## config.mk

```make
export PLATFORM = asap7
export DESIGN_NAME = load_store_unit_flat
export DESIGN_NICKNAME = d
export VERILOG_FILES = /design/src/rtl/load_store_unit_if.sv /design/src/rtl/load_store_unit.sv /design/src/flat_wrapper.sv
export SDC_FILE = /design/constraint.sdc
export NUM_CORES = 1
export LEC_CHECK = 0
export ABC_AREA = 1
export BUFFER_PORTS_ARGS = -buffer_cell BUFx2_ASAP7_75t_R
export CORE_MARGIN = 0.75
export CORE_UTILIZATION = 58
export CORNER = WC
export CTS_CLUSTER_DIAMETER = 30
export DETAILED_ROUTE_END_ITERATION = 12
export PLACE_DENSITY = 0.95
export SETUP_SLACK_MARGIN = 20.0
export SYNTH_ARGS = -nofsm -noshare
export SYNTH_HDL_FRONTEND = slang
export SYNTH_SLANG_ARGS = --single-unit
```

## constraint.sdc

```tcl
# times in ps, capacitances in fF
create_clock -name clk -period 690 [get_ports clk]
set_input_delay 34.5 -clock clk [delete_from_list [all_inputs] [get_ports clk]]
set_output_delay 34.5 -clock clk [all_outputs]
set_load 1 [all_outputs]
```

## src/rtl/load_store_unit_if.sv

```systemverilog
// CPU request/response, data memory handshake bundle for the load/store unit.
// slave is the unit's view; master is the CPU-plus-memory side.
interface load_store_unit_if;
  logic        req_valid;
  logic        req_ready;
  logic        req_we;
  logic        req_size;
  logic        req_signed;
  logic [15:0] req_addr;
  logic [15:0] req_wdata;
  logic        rsp_valid;
  logic        rsp_ready;
  logic [15:0] rsp_rdata;
  logic        rsp_err;
  logic        mem_wmem;
  logic        mem_memc;
  logic [15:0] mem_addr;
  logic [15:0] mem_din;
  logic [15:0] mem_dout;

  modport slave (
    input  req_valid, req_we, req_size, req_signed, req_addr, req_wdata,
    input  rsp_ready, mem_dout,
    output req_ready, rsp_valid, rsp_rdata, rsp_err,
    output mem_wmem, mem_memc, mem_addr, mem_din
  );

  modport master (
    output req_valid, req_we, req_size, req_signed, req_addr, req_wdata,
    output rsp_ready, mem_dout,
    input  req_ready, rsp_valid, rsp_rdata, rsp_err,
    input  mem_wmem, mem_memc, mem_addr, mem_din
  );
endinterface

```

## src/rtl/load_store_unit.sv

```systemverilog
// Byte/word load-store unit: latency store 2, load 3, fault 1 cycle(s) to rsp_valid.
// Accepts only in IDLE; the response is held until rsp_ready, stalling new requests.
module load_store_unit #(
  parameter int ADDR_LIMIT = 64
) (
  input  logic                    clk,
  input  logic                    rst_n,
  load_store_unit_if.slave        lsu,
  output logic [7:0]              err_count
);

  localparam logic [1:0] S_IDLE    = 2'd0;
  localparam logic [1:0] S_ACCESS  = 2'd1;
  localparam logic [1:0] S_CAPTURE = 2'd2;
  localparam logic [1:0] S_RESP    = 2'd3;

  localparam logic [16:0] LIMIT = 17'(ADDR_LIMIT);

  logic [1:0]  r_state;
  logic        r_we;
  logic        r_size;
  logic        r_signed;
  logic [15:0] r_addr;
  logic [15:0] r_wdata;
  logic [15:0] r_rdata;
  logic        r_err;
  logic [7:0]  r_err_count;

  logic [16:0] w_addr_ext;
  logic [16:0] w_addr_p1;
  logic        w_fault;
  logic [7:0]  w_byte;
  logic [15:0] w_load_data;

  // 17-bit compare so that addr=0xFFFF on a word request cannot wrap to legal.
  assign w_addr_ext = {1'b0, lsu.req_addr};
  assign w_addr_p1  = w_addr_ext + 17'd1;
  assign w_fault    = lsu.req_size ? (lsu.req_addr[0] || (w_addr_p1 >= LIMIT))
                                   : (w_addr_ext >= LIMIT);

  assign w_byte      = lsu.mem_dout[7:0];
  assign w_load_data = r_size   ? lsu.mem_dout :
                       r_signed ? {{8{w_byte[7]}}, w_byte} : {8'h00, w_byte};

  always_ff @(posedge clk or negedge rst_n) begin
    if (!rst_n) begin
      r_state     <= S_IDLE;
      r_we        <= 1'b0;
      r_size      <= 1'b0;
      r_signed    <= 1'b0;
      r_addr      <= 16'h0000;
      r_wdata     <= 16'h0000;
      r_rdata     <= 16'h0000;
      r_err       <= 1'b0;
      r_err_count <= 8'h00;
    end else begin
      case (r_state)
        S_IDLE: begin
          if (lsu.req_valid) begin
            r_we     <= lsu.req_we;
            r_size   <= lsu.req_size;
            r_signed <= lsu.req_signed;
            r_addr   <= lsu.req_addr;
            r_wdata  <= lsu.req_wdata;
            r_rdata  <= 16'h0000;
            r_err    <= w_fault;
            if (w_fault) begin
              r_state <= S_RESP;
              if (r_err_count != 8'hFF) r_err_count <= r_err_count + 8'd1;
            end else begin
              r_state <= S_ACCESS;
            end
          end
        end
        S_ACCESS:  r_state <= r_we ? S_RESP : S_CAPTURE;
        S_CAPTURE: begin
          r_rdata <= w_load_data;
          r_state <= S_RESP;
        end
        S_RESP:    if (lsu.rsp_ready) r_state <= S_IDLE;
        default:   r_state <= S_IDLE;
      endcase
    end
  end

  // Write strobe decoded from state so an asynchronous reset removes it at once.
  assign lsu.mem_wmem  = (r_state == S_ACCESS) && r_we;
  assign lsu.mem_memc  = r_size;
  assign lsu.mem_addr  = r_addr;
  assign lsu.mem_din   = r_size ? r_wdata : {8'h00, r_wdata[7:0]};

  assign lsu.req_ready = (r_state == S_IDLE);
  assign lsu.rsp_valid = (r_state == S_RESP);
  assign lsu.rsp_rdata = r_rdata;
  assign lsu.rsp_err   = r_err;
  assign err_count     = r_err_count;

endmodule

```

## src/flat_wrapper.sv

```systemverilog
// flat-port wrapper written by rule: the top's interface ports become plain ports
module load_store_unit_flat 
#(
  parameter int ADDR_LIMIT = 64
)
  (clk, rst_n, err_count, lsu_req_valid, lsu_req_we, lsu_req_size, lsu_req_signed, lsu_req_addr, lsu_req_wdata, lsu_rsp_ready, lsu_mem_dout, lsu_req_ready, lsu_rsp_valid, lsu_rsp_rdata, lsu_rsp_err, lsu_mem_wmem, lsu_mem_memc, lsu_mem_addr, lsu_mem_din);
  load_store_unit_if lsu_i ();
  input  logic clk;
  input  logic rst_n;
  output logic [7:0] err_count;
  input wire logic [$bits(lsu_i.req_valid)-1:0] lsu_req_valid;
  input wire logic [$bits(lsu_i.req_we)-1:0] lsu_req_we;
  input wire logic [$bits(lsu_i.req_size)-1:0] lsu_req_size;
  input wire logic [$bits(lsu_i.req_signed)-1:0] lsu_req_signed;
  input wire logic [$bits(lsu_i.req_addr)-1:0] lsu_req_addr;
  input wire logic [$bits(lsu_i.req_wdata)-1:0] lsu_req_wdata;
  input wire logic [$bits(lsu_i.rsp_ready)-1:0] lsu_rsp_ready;
  input wire logic [$bits(lsu_i.mem_dout)-1:0] lsu_mem_dout;
  output wire logic [$bits(lsu_i.req_ready)-1:0] lsu_req_ready;
  output wire logic [$bits(lsu_i.rsp_valid)-1:0] lsu_rsp_valid;
  output wire logic [$bits(lsu_i.rsp_rdata)-1:0] lsu_rsp_rdata;
  output wire logic [$bits(lsu_i.rsp_err)-1:0] lsu_rsp_err;
  output wire logic [$bits(lsu_i.mem_wmem)-1:0] lsu_mem_wmem;
  output wire logic [$bits(lsu_i.mem_memc)-1:0] lsu_mem_memc;
  output wire logic [$bits(lsu_i.mem_addr)-1:0] lsu_mem_addr;
  output wire logic [$bits(lsu_i.mem_din)-1:0] lsu_mem_din;
  assign lsu_i.req_valid = lsu_req_valid;
  assign lsu_i.req_we = lsu_req_we;
  assign lsu_i.req_size = lsu_req_size;
  assign lsu_i.req_signed = lsu_req_signed;
  assign lsu_i.req_addr = lsu_req_addr;
  assign lsu_i.req_wdata = lsu_req_wdata;
  assign lsu_i.rsp_ready = lsu_rsp_ready;
  assign lsu_i.mem_dout = lsu_mem_dout;
  assign lsu_req_ready = lsu_i.req_ready;
  assign lsu_rsp_valid = lsu_i.rsp_valid;
  assign lsu_rsp_rdata = lsu_i.rsp_rdata;
  assign lsu_rsp_err = lsu_i.rsp_err;
  assign lsu_mem_wmem = lsu_i.mem_wmem;
  assign lsu_mem_memc = lsu_i.mem_memc;
  assign lsu_mem_addr = lsu_i.mem_addr;
  assign lsu_mem_din = lsu_i.mem_din;
  load_store_unit #(.ADDR_LIMIT(ADDR_LIMIT)) u_core (.clk(clk), .rst_n(rst_n), .lsu(lsu_i), .err_count(err_count));
endmodule
```

==> metrics.cfg, run 1 <==
[logic_synthesis]
synth_area_um2 = 52.9
ys_seq_area_share_pct = 44.5
yosysTopAreaCellShare_pct = 44.5
synth_top_area_cell = DFFASRHQNx1
synth_area_per_cell_um2 = 0.136
ys_types = 28
ys_seq_elements = 62
yosys_warnings = 1
netlist_instances = 389
synth.area.top_cells = DFFASRHQNx1, NOR2x1, AO21x1, INVx1, BUFx2

[min_path]
min_path_type = input pin to register

[timing]
maxSlewHeadroom_pct = 35.5
setup_violations = 0
skew_ps = 10.1
period_needed_ps = 511
slew_viol_final = 0
tightest_slew_ps = 207
max_freq_ghz = 1.96
grt_setup_unrepaired = no
min_period_over_period_pct = 74.1
finalHoldViolations = 0
hold_ws_ps = 4.99
tns_ps = 0

[critical_path]
crit_type = register to register
arrival_ps = 577
cpMaxStageDelayCell = DFFASRHQNx1
worst-path-buf-inv = 1
max_stage_delay_ps = 128
cp_data_required_time_ps = 756
path_cells = NOR2x2 > NAND2x2 > NOR2x2 > NAND2x1 > NOR2x1 > NAND2x1 > OAI21x1 > INVx4 > NAND3x1 > NAND2x2
worst_setup_path_start_kind = register
critPathCaptureType = register
crit_path_max_fanout = 8
cpLargestDelayFamily = simple AND/OR/NAND/NOR gates

[detailed_routing]
routed_via_density = 6.04
route.m4.wl_um = 133
wl_um = 1150
routedWlPerCell_um = 1.62
drt_pre_antenna_iters = 4
drc = 0
m2_length_um = 363
num_vias = 4274
ant_nets = 0
wl_m3_um = 600
first_iter_violations = 122

[clock_network]
cts-root-buf = BUFx2
numCtsBuffers = 9
hold_buffers = 92
clkTransAtPathRegs_ps = 51
cts_tree = built
cts_buffer_depth = 2
cts_setup_buffers = 0
clock-sinks = 62
htreeDepth = 3
clk_latency_ps = 95

[layout]
layout_commonest_cell = BUFx2
area_delta_synth_final_pct = 35.1
layout.nets = 688
register_area_um2 = 23.5
multi_input_area_um2 = 22.9
final_cell_mix = BUFx2, INVx1, DFFASRHQNx1, TIEHIx1, NOR2x1
fillers = 376
drive_gt1_share_pct = 41.8
n_antenna_cell = 0

[placement]
hpwl_um = 756
io_buffers = 115
place_congestion = 0.550

[grt]
grt_pass1_vias = 4039
grt_usage_pct = 11.5
grt_max_degree = 73
grt_overflow = 0
grt_pass1_wl_um = 1830

[die]
coreArea_um2 = 89.8
rows = 35
die-area_um2 = 122
io_pins = 116
dieWidth_um = 11.0
die_h_um = 11.0
start_util_pct = 58.8

[status]
run_status = completed

[pwr]
leakagePower_uw = 0.661
peakVddDrop_mv = 2.21
power.density_nw_per_um2 = 5670
power_uw = 405

[run]
max_cap_viol_count = 0

-- power by group --
group | total [µW] | internal (µW) | switching, µW
combinational | 184 | 97.1 | 86.0
sequential | 167 | 134 | 32.4
clock | 54.3 | 23.2 | 31.1
total | 405 | 255 | 149
-- registers in the layout (all words and copies together) (netlist names) --
name	cells
u_core.lsu.mem_memc	1
u_core.r_we	1
u_core.err_count	8
u_core.lsu.mem_addr	16
u_core.lsu.rsp_err	1
u_core.r_wdata	16
u_core.r_state	2
u_core.lsu.rsp_rdata	16
u_core.r_signed	1
-- kinds of logic (layout without fill, tap and decap cells) --
group                     Yosys count  count (layout)  synth area share (%)
xor gates and xnor gates            8               8                  2.46
DFF                                62              62                  44.5
buffers and inverters             110             298                  12.0
AOI/OAI and AO/OA                  83              83                  16.1
and+or+nand+nor                   125             125                  24.9
other                               1              62                0.0828
-- tightest hold or removal path, delay by kind of cell --
kind,cells,cell delay (ps)
buffers and inverters,2,60
AO/OA/AOI/OAI,1,36
-- Yosys cell counts (all sizes together) --
library cell  count
INV              70
NOR2             65
DFFASRHQN        62
AO21             44
BUF              40
NAND2            30
AO32             16
OAI21            16
NAND3            11
AND2              7
XOR2              7
AND3              5
AOI21             5
NOR3              4
OR4               2
OA21              1
OA31              1
OR3               1
TIEHI             1
XNOR2             1
-- layout make-up --
cell class,instances,share of cell area [%]
Sequential cell,62,32.9
Multi-Input combinational cell,216,32.1
Timing Repair Buffer,212,21.8
Inverter,70,4.43
Tie cell,62,3.80
Tap cell,70,2.86
Clock buffer,12,1.59
Clock inverter,4,0.469
-- path summary, 6_finish.rpt --
path                                                      start                             endpoint  slack (ps)  depth (start not counted)
worst max-delay path            u_core.err_count[0]$_DFFE_PN0P_      u_core.err_count[4]$_DFFE_PN0P_         179                         10
worst min-delay path                           lsu_req_addr[11]  u_core.lsu.mem_addr[11]$_DFFE_PN0P_           5                          3
worst max register to register  u_core.err_count[0]$_DFFE_PN0P_      u_core.err_count[4]$_DFFE_PN0P_         179                         10
worst min register to register   u_core.lsu.rsp_err$_DFFE_PN0P_       u_core.lsu.rsp_err$_DFFE_PN0P_          83                          1
max in group asynchronous                                 rst_n  u_core.lsu.mem_addr[15]$_DFFE_PN0P_         625                          4
min in group asynchronous                                 rst_n  u_core.lsu.rsp_rdata[9]$_DFFE_PN0P_           6                          4
-- metal layers --
layer	GRT usage [%]	part of all wire, %	vias to the layer above
M1	-	-	1625
M2	24.6	32	2242
M3	24.5	52	334
M4	2.99	12	73
M5	4.17	4.5	0
M6	0	0	0
M7	0	0	-
-- through the flow --
stage	cell area [µm²]	setup WS, ps	cells	util [%]
after floorplan	55.5	227	450	-
after global placement	63.0	202	597	70.1
after detailed placement	63.0	189	597	70.1
after CTS	71.2	182	705	79.3
after global routing	71.4	159	708	79.5
final	71.4	179	708	79.5
Power figures use the tool's default switching activity.
==> run 2: changes to the inputs <==
- ABC_AREA: 1 -> 0
- CORE_UTILIZATION: 58 -> 52
- PLACE_DENSITY: 0.95 -> 0.9
- clock period: 690 -> 500 ps (I/O delays scaled with it)
==> metrics.cfg, run 2 <==
[logic_synthesis]
yosys-top-cells-count = INVx1, DFFASRHQNx1, NOR2x1, BUFx2, AO21x1
yosys_warnings = 1  ; unchanged
synth_top_area_cell = DFFASRHQNx1
synth.area.top_cells = DFFASRHQNx1, NOR2x1, AO21x1, INVx1, BUFx2
synthArstFlopShare_pct = 100  ; unchanged
synth_area_um2 = 47.0  ; -11%
synth_area_per_cell_um2 = 0.138  ; +1.8%
ys_seq_area_share_pct = 50.0  ; +5.5 points
yosysTopAreaCellShare_pct = 50.0  ; +5.5 points
ys_seq_elements = 62  ; unchanged
ys_types = 30  ; +7.1%
yosys.cell_count.top_type = INVx1
synth_ff_type = DFFASRHQNx1
netlist_instances = 340  ; -13%

[detailed_routing]
first_iter_violations = 85  ; -30%
routed_via_density = 6.04  ; +0.10%
wl_um = 1130  ; -1.7%
num_vias = 4097  ; -4.1%
ant_nets = 0  ; unchanged
drc = 0  ; unchanged
routedWlPerCell_um = 1.67  ; +2.7%
drt_pre_antenna_iters = 3  ; -1

[critical_path]
critPathCaptureType = register
r2r_start = u_core.err_count[0]$_DFFE_PN0P_
cp-endpoint = u_core.r_state[1]$_DFFE_PN0P_
cp_data_required_time_ps = 587  ; -169 ps
cpLargestDelayFamily = simple AND/OR/NAND/NOR gates
startpoint = lsu_req_addr[0]
crit_top_cell = BUFx2
arrival_ps = 545  ; -32 ps
crit_type = input pin to register
crit_path_max_fanout = 10  ; +2
max_stage_delay_ps = 124  ; -4 ps
worst-path-buf-inv = 3  ; +2
cpMaxStageDelayCell = OR5x1
reg2reg_depth = 6  ; -4
cp.depth = 10  ; unchanged
r2r_slack_ps = 63  ; -115 ps
worst_setup_path_start_kind = input pin
reg2reg_to = u_core.err_count[1]$_DFFE_PN0P_
path_cells = BUFx2 > BUFx2 > AND4x2 > AND5x2 > AND4x1 > NOR3x1 > OR5x1 > NAND3x1 > AOI22x1 > BUFx2

[die]
rows = 34  ; -2.9%
io_pins = 116  ; unchanged
die_h_um = 11.0  ; -0.34%
coreArea_um2 = 86.8  ; -3.4%
die-area_um2 = 121  ; -0.69%
start_util_pct = 54.2  ; -4.7 points
dieWidth_um = 11.0  ; -0.34%

[grt]
grt_pass1_vias = 4006  ; -0.82%
grt_overflow = 0  ; unchanged
grt_usage_pct = 11.6  ; +0.077 points
grt_max_degree = 52  ; -29%
grt_pass1_wl_um = 1840  ; +0.77%

[layout]
layout.nets = 660  ; -4.1%
n_antenna_cell = 0  ; unchanged
area_delta_synth_final_pct = 43.3
register_area_um2 = 23.5  ; unchanged
finish.instance_area_um2 = 67.4  ; -5.7%
final_util_pct = 77.6  ; -1.9 points
fillers = 357  ; -5.1%
layout_commonest_cell = BUFx2
multi_input_area_um2 = 17.5  ; -24%
drive_gt1_share_pct = 44.4  ; +2.6 points
final_cell_mix = BUFx2, INVx1, DFFASRHQNx1, TIEHIx1, NOR2x1

[timing]
tightest_slew_ps = 244  ; +37.7 ps
period_needed_ps = 459
max_freq_ghz = 2.18
min_period_over_period_pct = 91.7
setup_violations = 0  ; unchanged
maxSlewHeadroom_pct = 23.7  ; -12 points
slew_viol_final = 0  ; unchanged
finalHoldViolations = 0  ; unchanged
skew_ps = 10.9  ; +0.805 ps
grt_setup_unrepaired = no

[pwr]
seqPwrFrac_pct = 40.1  ; -1.1 points
combPwrFrac_pct = 45.0  ; -0.3 points
leakagePower_uw = 0.647  ; -2.1%
peakVddDrop_mv = 2.80  ; +27%
p_sw_share_pct = 35.2  ; -1.7 points
p_int_uw = 349  ; +37%
switching_power_uw = 190  ; +27%
clkPwrFrac_pct = 14.9  ; +1.5 points
power.density_nw_per_um2 = 8020  ; +41%

[placement]
io_buffers = 115  ; unchanged
place_area_um2 = 57.6  ; -8.5%
hpwl_um = 703  ; -7.0%
place_congestion = 0.547  ; -0.49%

[clock_network]
clock-sinks = 62  ; unchanged
clk_latency_ps = 95  ; about the same
cts-root-buf = BUFx2
numCtsBuffers = 9  ; unchanged
cts_tree = built
htreeDepth = 3  ; unchanged
clkTransAtPathRegs_ps = 50  ; -2 ps
cts_buffer_depth = 2  ; unchanged

[run]
max_cap_viol_count = 0  ; unchanged

[min_path]
min_path_type = input pin to register
hp-start = lsu_req_wdata[11]

[status]
run_status = completed

==> run 2: cell types whose count changed in the layout (fill, tap and decap cells not counted), sizes merged, moves of 8 or more <==
cell	change
AND3	+9
AO21	-8
BUF	+23
NAND3	-10
NOR2	-20
NAND2	-27
==> run 2: layout make-up <==
class                           count  share of cell area, %
Timing Repair Buffer              233                   25.4
Clock buffer                       14                   2.16
Multi-Input combinational cell    170                   26.0
Inverter                           67                   4.35
Sequential cell                    62                   34.9
Tap cell                           68                   2.94
Clock inverter                      2                  0.216
Tie cell                           62                   4.03
==> run 2: tightest hold or removal path, cell delays in order <==
cell    delay, ps
BUFx2          23
BUFx2          26
BUFx2          26
AO21x1         30
==> run 2: cells by family after synthesis <==
logic type / Yosys count / share of synthesized area, %
compound gates: 70 / 15.1
simple gates: 91 / 19.0
flops: 62 / 50.0
xor+xnor: 9 / 3.26
other cells: 1 / 0.0931
buf+inv: 107 / 12.6
==> run 2: what timing repair did <==
action | in CTS | in global routing
setup buffers | 0 | 0
hold buffers | 102 | 9
hold endpoints to repair | 105 | 9
==> run 2: worst min path at each step <==
stage | to | slack (ps) | cells after the start
after floorplan | u_core.err_count[0]$_DFFE_PN0P_ | -3 | 0
after global placement | u_core.r_state[1]$_DFFE_PN0P_ | 46 | 2
after detailed placement | u_core.r_state[1]$_DFFE_PN0P_ | 49 | 2
after CTS | u_core.r_state[1]$_DFFE_PN0P_ | 0.4 | 4
after global routing | u_core.r_wdata[3]$_DFFE_PN0P_ | -2 | 4
final | u_core.r_wdata[11]$_DFFE_PN0P_ | 7 | 4
==> run 2: layer usage <==
metal | track usage [%] | vias to the layer above | wire (µm)
M1 | - | 1531 | -
M2 | 24.3 | 2159 | 366
M3 | 25.2 | 356 | 591
M4 | 3.57 | 51 | 139
M5 | 3.16 | 0 | 34
M6 | 0 | 0 | 0
M7 | 0 | - | 0
==> run 2: through the flow <==
step,worst slack [ps],cells,TNS (ps),power [µW],hold slack [ps]
floorplan,63.1,401,0,397,-3.25
global placement,-2.56,551,-4.74,441,45.7
detailed placement,-14.3,551,-62.2,445,49.5
CTS,46.1,669,0,534,0.431
global route,37.5,678,0,560,-1.51
finish,41.3,678,0,540,6.76
==> run 2: power by group through the flow <==
stage / sequential (µW) / combinational [µW] / clock, µW
global placement: 218 / 222 / 0
global route: 220 / 256 / 84.7
detailed placement: 219 / 226 / 0
finish: 217 / 243 / 80.6
floorplan: 216 / 180 / 0
CTS: 216 / 238 / 80.3
==> run 3: changes to the inputs <==
- RECOVER_POWER: unset -> 50
==> metrics.cfg, run 3 (synthesized netlist as in run 2, its figures left out) <==
[timing]
min_period_over_period_pct = 91.7  ; about the same
period_needed_ps = 459  ; +0.0624 ps
max_freq_ghz = 2.18  ; about the same
finalHoldViolations = 0  ; unchanged
slew_viol_final = 48  ; +48
setup_violations = 0  ; unchanged
tightest_slew_ps = 326  ; +82.0 ps
maxSlewHeadroom_pct = -1.92  ; -26 points
grt_setup_unrepaired = no
skew_ps = 10.6  ; -0.268 ps

[layout]
final_util_pct = 77.5  ; -0.10 points
layout.nets = 660  ; unchanged
finish.instance_area_um2 = 67.3  ; -0.13%
register_area_um2 = 23.5  ; unchanged
drive_gt1_share_pct = 44.4  ; unchanged
layout_commonest_cell = BUFx2
fillers = 360  ; +0.84%
n_antenna_cell = 0  ; unchanged
final_cell_mix = BUFx2, INVx1, DFFASRHQNx1, TIEHIx1, NOR2x1
area_delta_synth_final_pct = 43.1
multi_input_area_um2 = 17.5  ; unchanged

[status]
run_status = finished, violations left
violations = slew limit

[pwr]
power.density_nw_per_um2 = 8030  ; +0.12%
peakVddDrop_mv = 2.80  ; about the same
leakagePower_uw = 0.644  ; -0.36%

[critical_path]
cp_data_required_time_ps = 587  ; about the same
r2r_slack_ps = 63  ; about the same
startpoint = lsu_req_addr[0]
crit_type = input pin to register
reg2reg_depth = 6  ; unchanged
critPathCaptureType = register
worst_setup_path_start_kind = input pin
reg2reg_to = u_core.err_count[1]$_DFFE_PN0P_
crit_path_max_fanout = 10  ; unchanged
arrival_ps = 545  ; about the same
r2r_start = u_core.err_count[0]$_DFFE_PN0P_

[min_path]
worstHoldEndpoint = u_core.r_wdata[11]$_DFFE_PN0P_
hp-start = lsu_req_wdata[11]
min_path_type = input pin to register
hold-path-cell-count = 4  ; unchanged

[placement]
io_buffers = 115  ; unchanged
place_congestion = 0.547  ; unchanged
place_area_um2 = 57.6  ; unchanged
hpwl_um = 703  ; unchanged

[clock_network]
clkTransAtPathRegs_ps = 50  ; about the same
clock-sinks = 62  ; unchanged
clk_latency_ps = 95  ; about the same
cts-root-buf = BUFx2
cts_buffer_depth = 2  ; unchanged
hold_buffers = 102  ; unchanged
numCtsBuffers = 9  ; unchanged
cts_tree = built
cts_setup_buffers = 0  ; unchanged
htreeDepth = 3  ; unchanged

[detailed_routing]
routedWlPerCell_um = 1.67  ; unchanged
first_iter_violations = 85  ; unchanged
wl_m3_um = 589  ; -0.34%
route.m4.wl_um = 140  ; +0.72%
num_vias = 4114  ; +0.41%
drc = 0  ; unchanged
drt_pre_antenna_iters = 3  ; unchanged
wl_um = 1130  ; unchanged
m2_length_um = 366  ; unchanged
ant_nets = 0  ; unchanged
routed_via_density = 6.07  ; +0.41%

[die]
die_h_um = 11.0  ; unchanged
die-area_um2 = 121  ; unchanged
coreArea_um2 = 86.8  ; unchanged
start_util_pct = 54.2  ; unchanged
rows = 34  ; unchanged
io_pins = 116  ; unchanged
dieWidth_um = 11.0  ; unchanged

[grt]
grt_overflow = 0  ; unchanged
grt_max_degree = 52  ; unchanged
grt_usage_pct = 11.6  ; unchanged
grt_pass1_wl_um = 1840  ; unchanged
grt_pass1_vias = 4006  ; unchanged

[run]
max_cap_viol_count = 0  ; unchanged

==> run 3: through the flow <==
stage                     hold WS [ps]  worst slack [ps]  total power (µW)  instances  setup TNS, ps
after CTS                        0.431              46.1               534        669              0
after global placement            45.7             -2.56               441        551          -4.74
after detailed placement          49.5             -14.3               445        551          -62.2
after floorplan                  -3.25              63.1               397        401              0
final                             6.76              41.3               540        678              0
after global routing             -1.51              37.5               560        678              0
==> run 3: layout make-up <==
class / instances / share of cell area [%]
Inverter: 67 / 4.36
Clock buffer: 14 / 2.17
Sequential cell: 62 / 34.9
Timing Repair Buffer: 233 / 25.3
Tap cell: 68 / 2.95
Multi-Input combinational cell: 170 / 26.1
Clock inverter: 2 / 0.217
Tie cell: 62 / 4.03
==> run 3: worst max path at each step <==
stage | end | slack (ps)
finish | u_core.r_state[1]$_DFFE_PN0P_ | 41
global route | u_core.r_state[1]$_DFFE_PN0P_ | 38
CTS | u_core.r_state[1]$_DFFE_PN0P_ | 46
detailed placement | u_core.err_count[5]$_DFFE_PN0P_ | -14
global placement | u_core.err_count[5]$_DFFE_PN0P_ | -3
floorplan | u_core.err_count[5]$_DFFE_PN0P_ | 63
==> run 3: metal layers <==
layer	vias to the layer above	GRT usage [%]	share of wire (%)
M1	1531	-	-
M2	2170	24.3	32
M3	362	25.2	52
M4	51	3.57	12
M5	0	3.16	3.0
M6	0	0	0
M7	-	0	0
==> run 3: power breakdown <==
group	switching [µW]	total, µW	internal (µW)
registers	31.9	217	185
logic	117	242	125
clock network	41.5	80.7	39.2
==> run 3: critical path, cell delays in order <==
cell	delay (ps)
BUFx2	20
BUFx2	30
AND4x2	74
AND5x2	71
AND4x1	55
NOR3x1	23
OR5x1	123
NAND3x1	59
AOI22x1	27
BUFx2	35
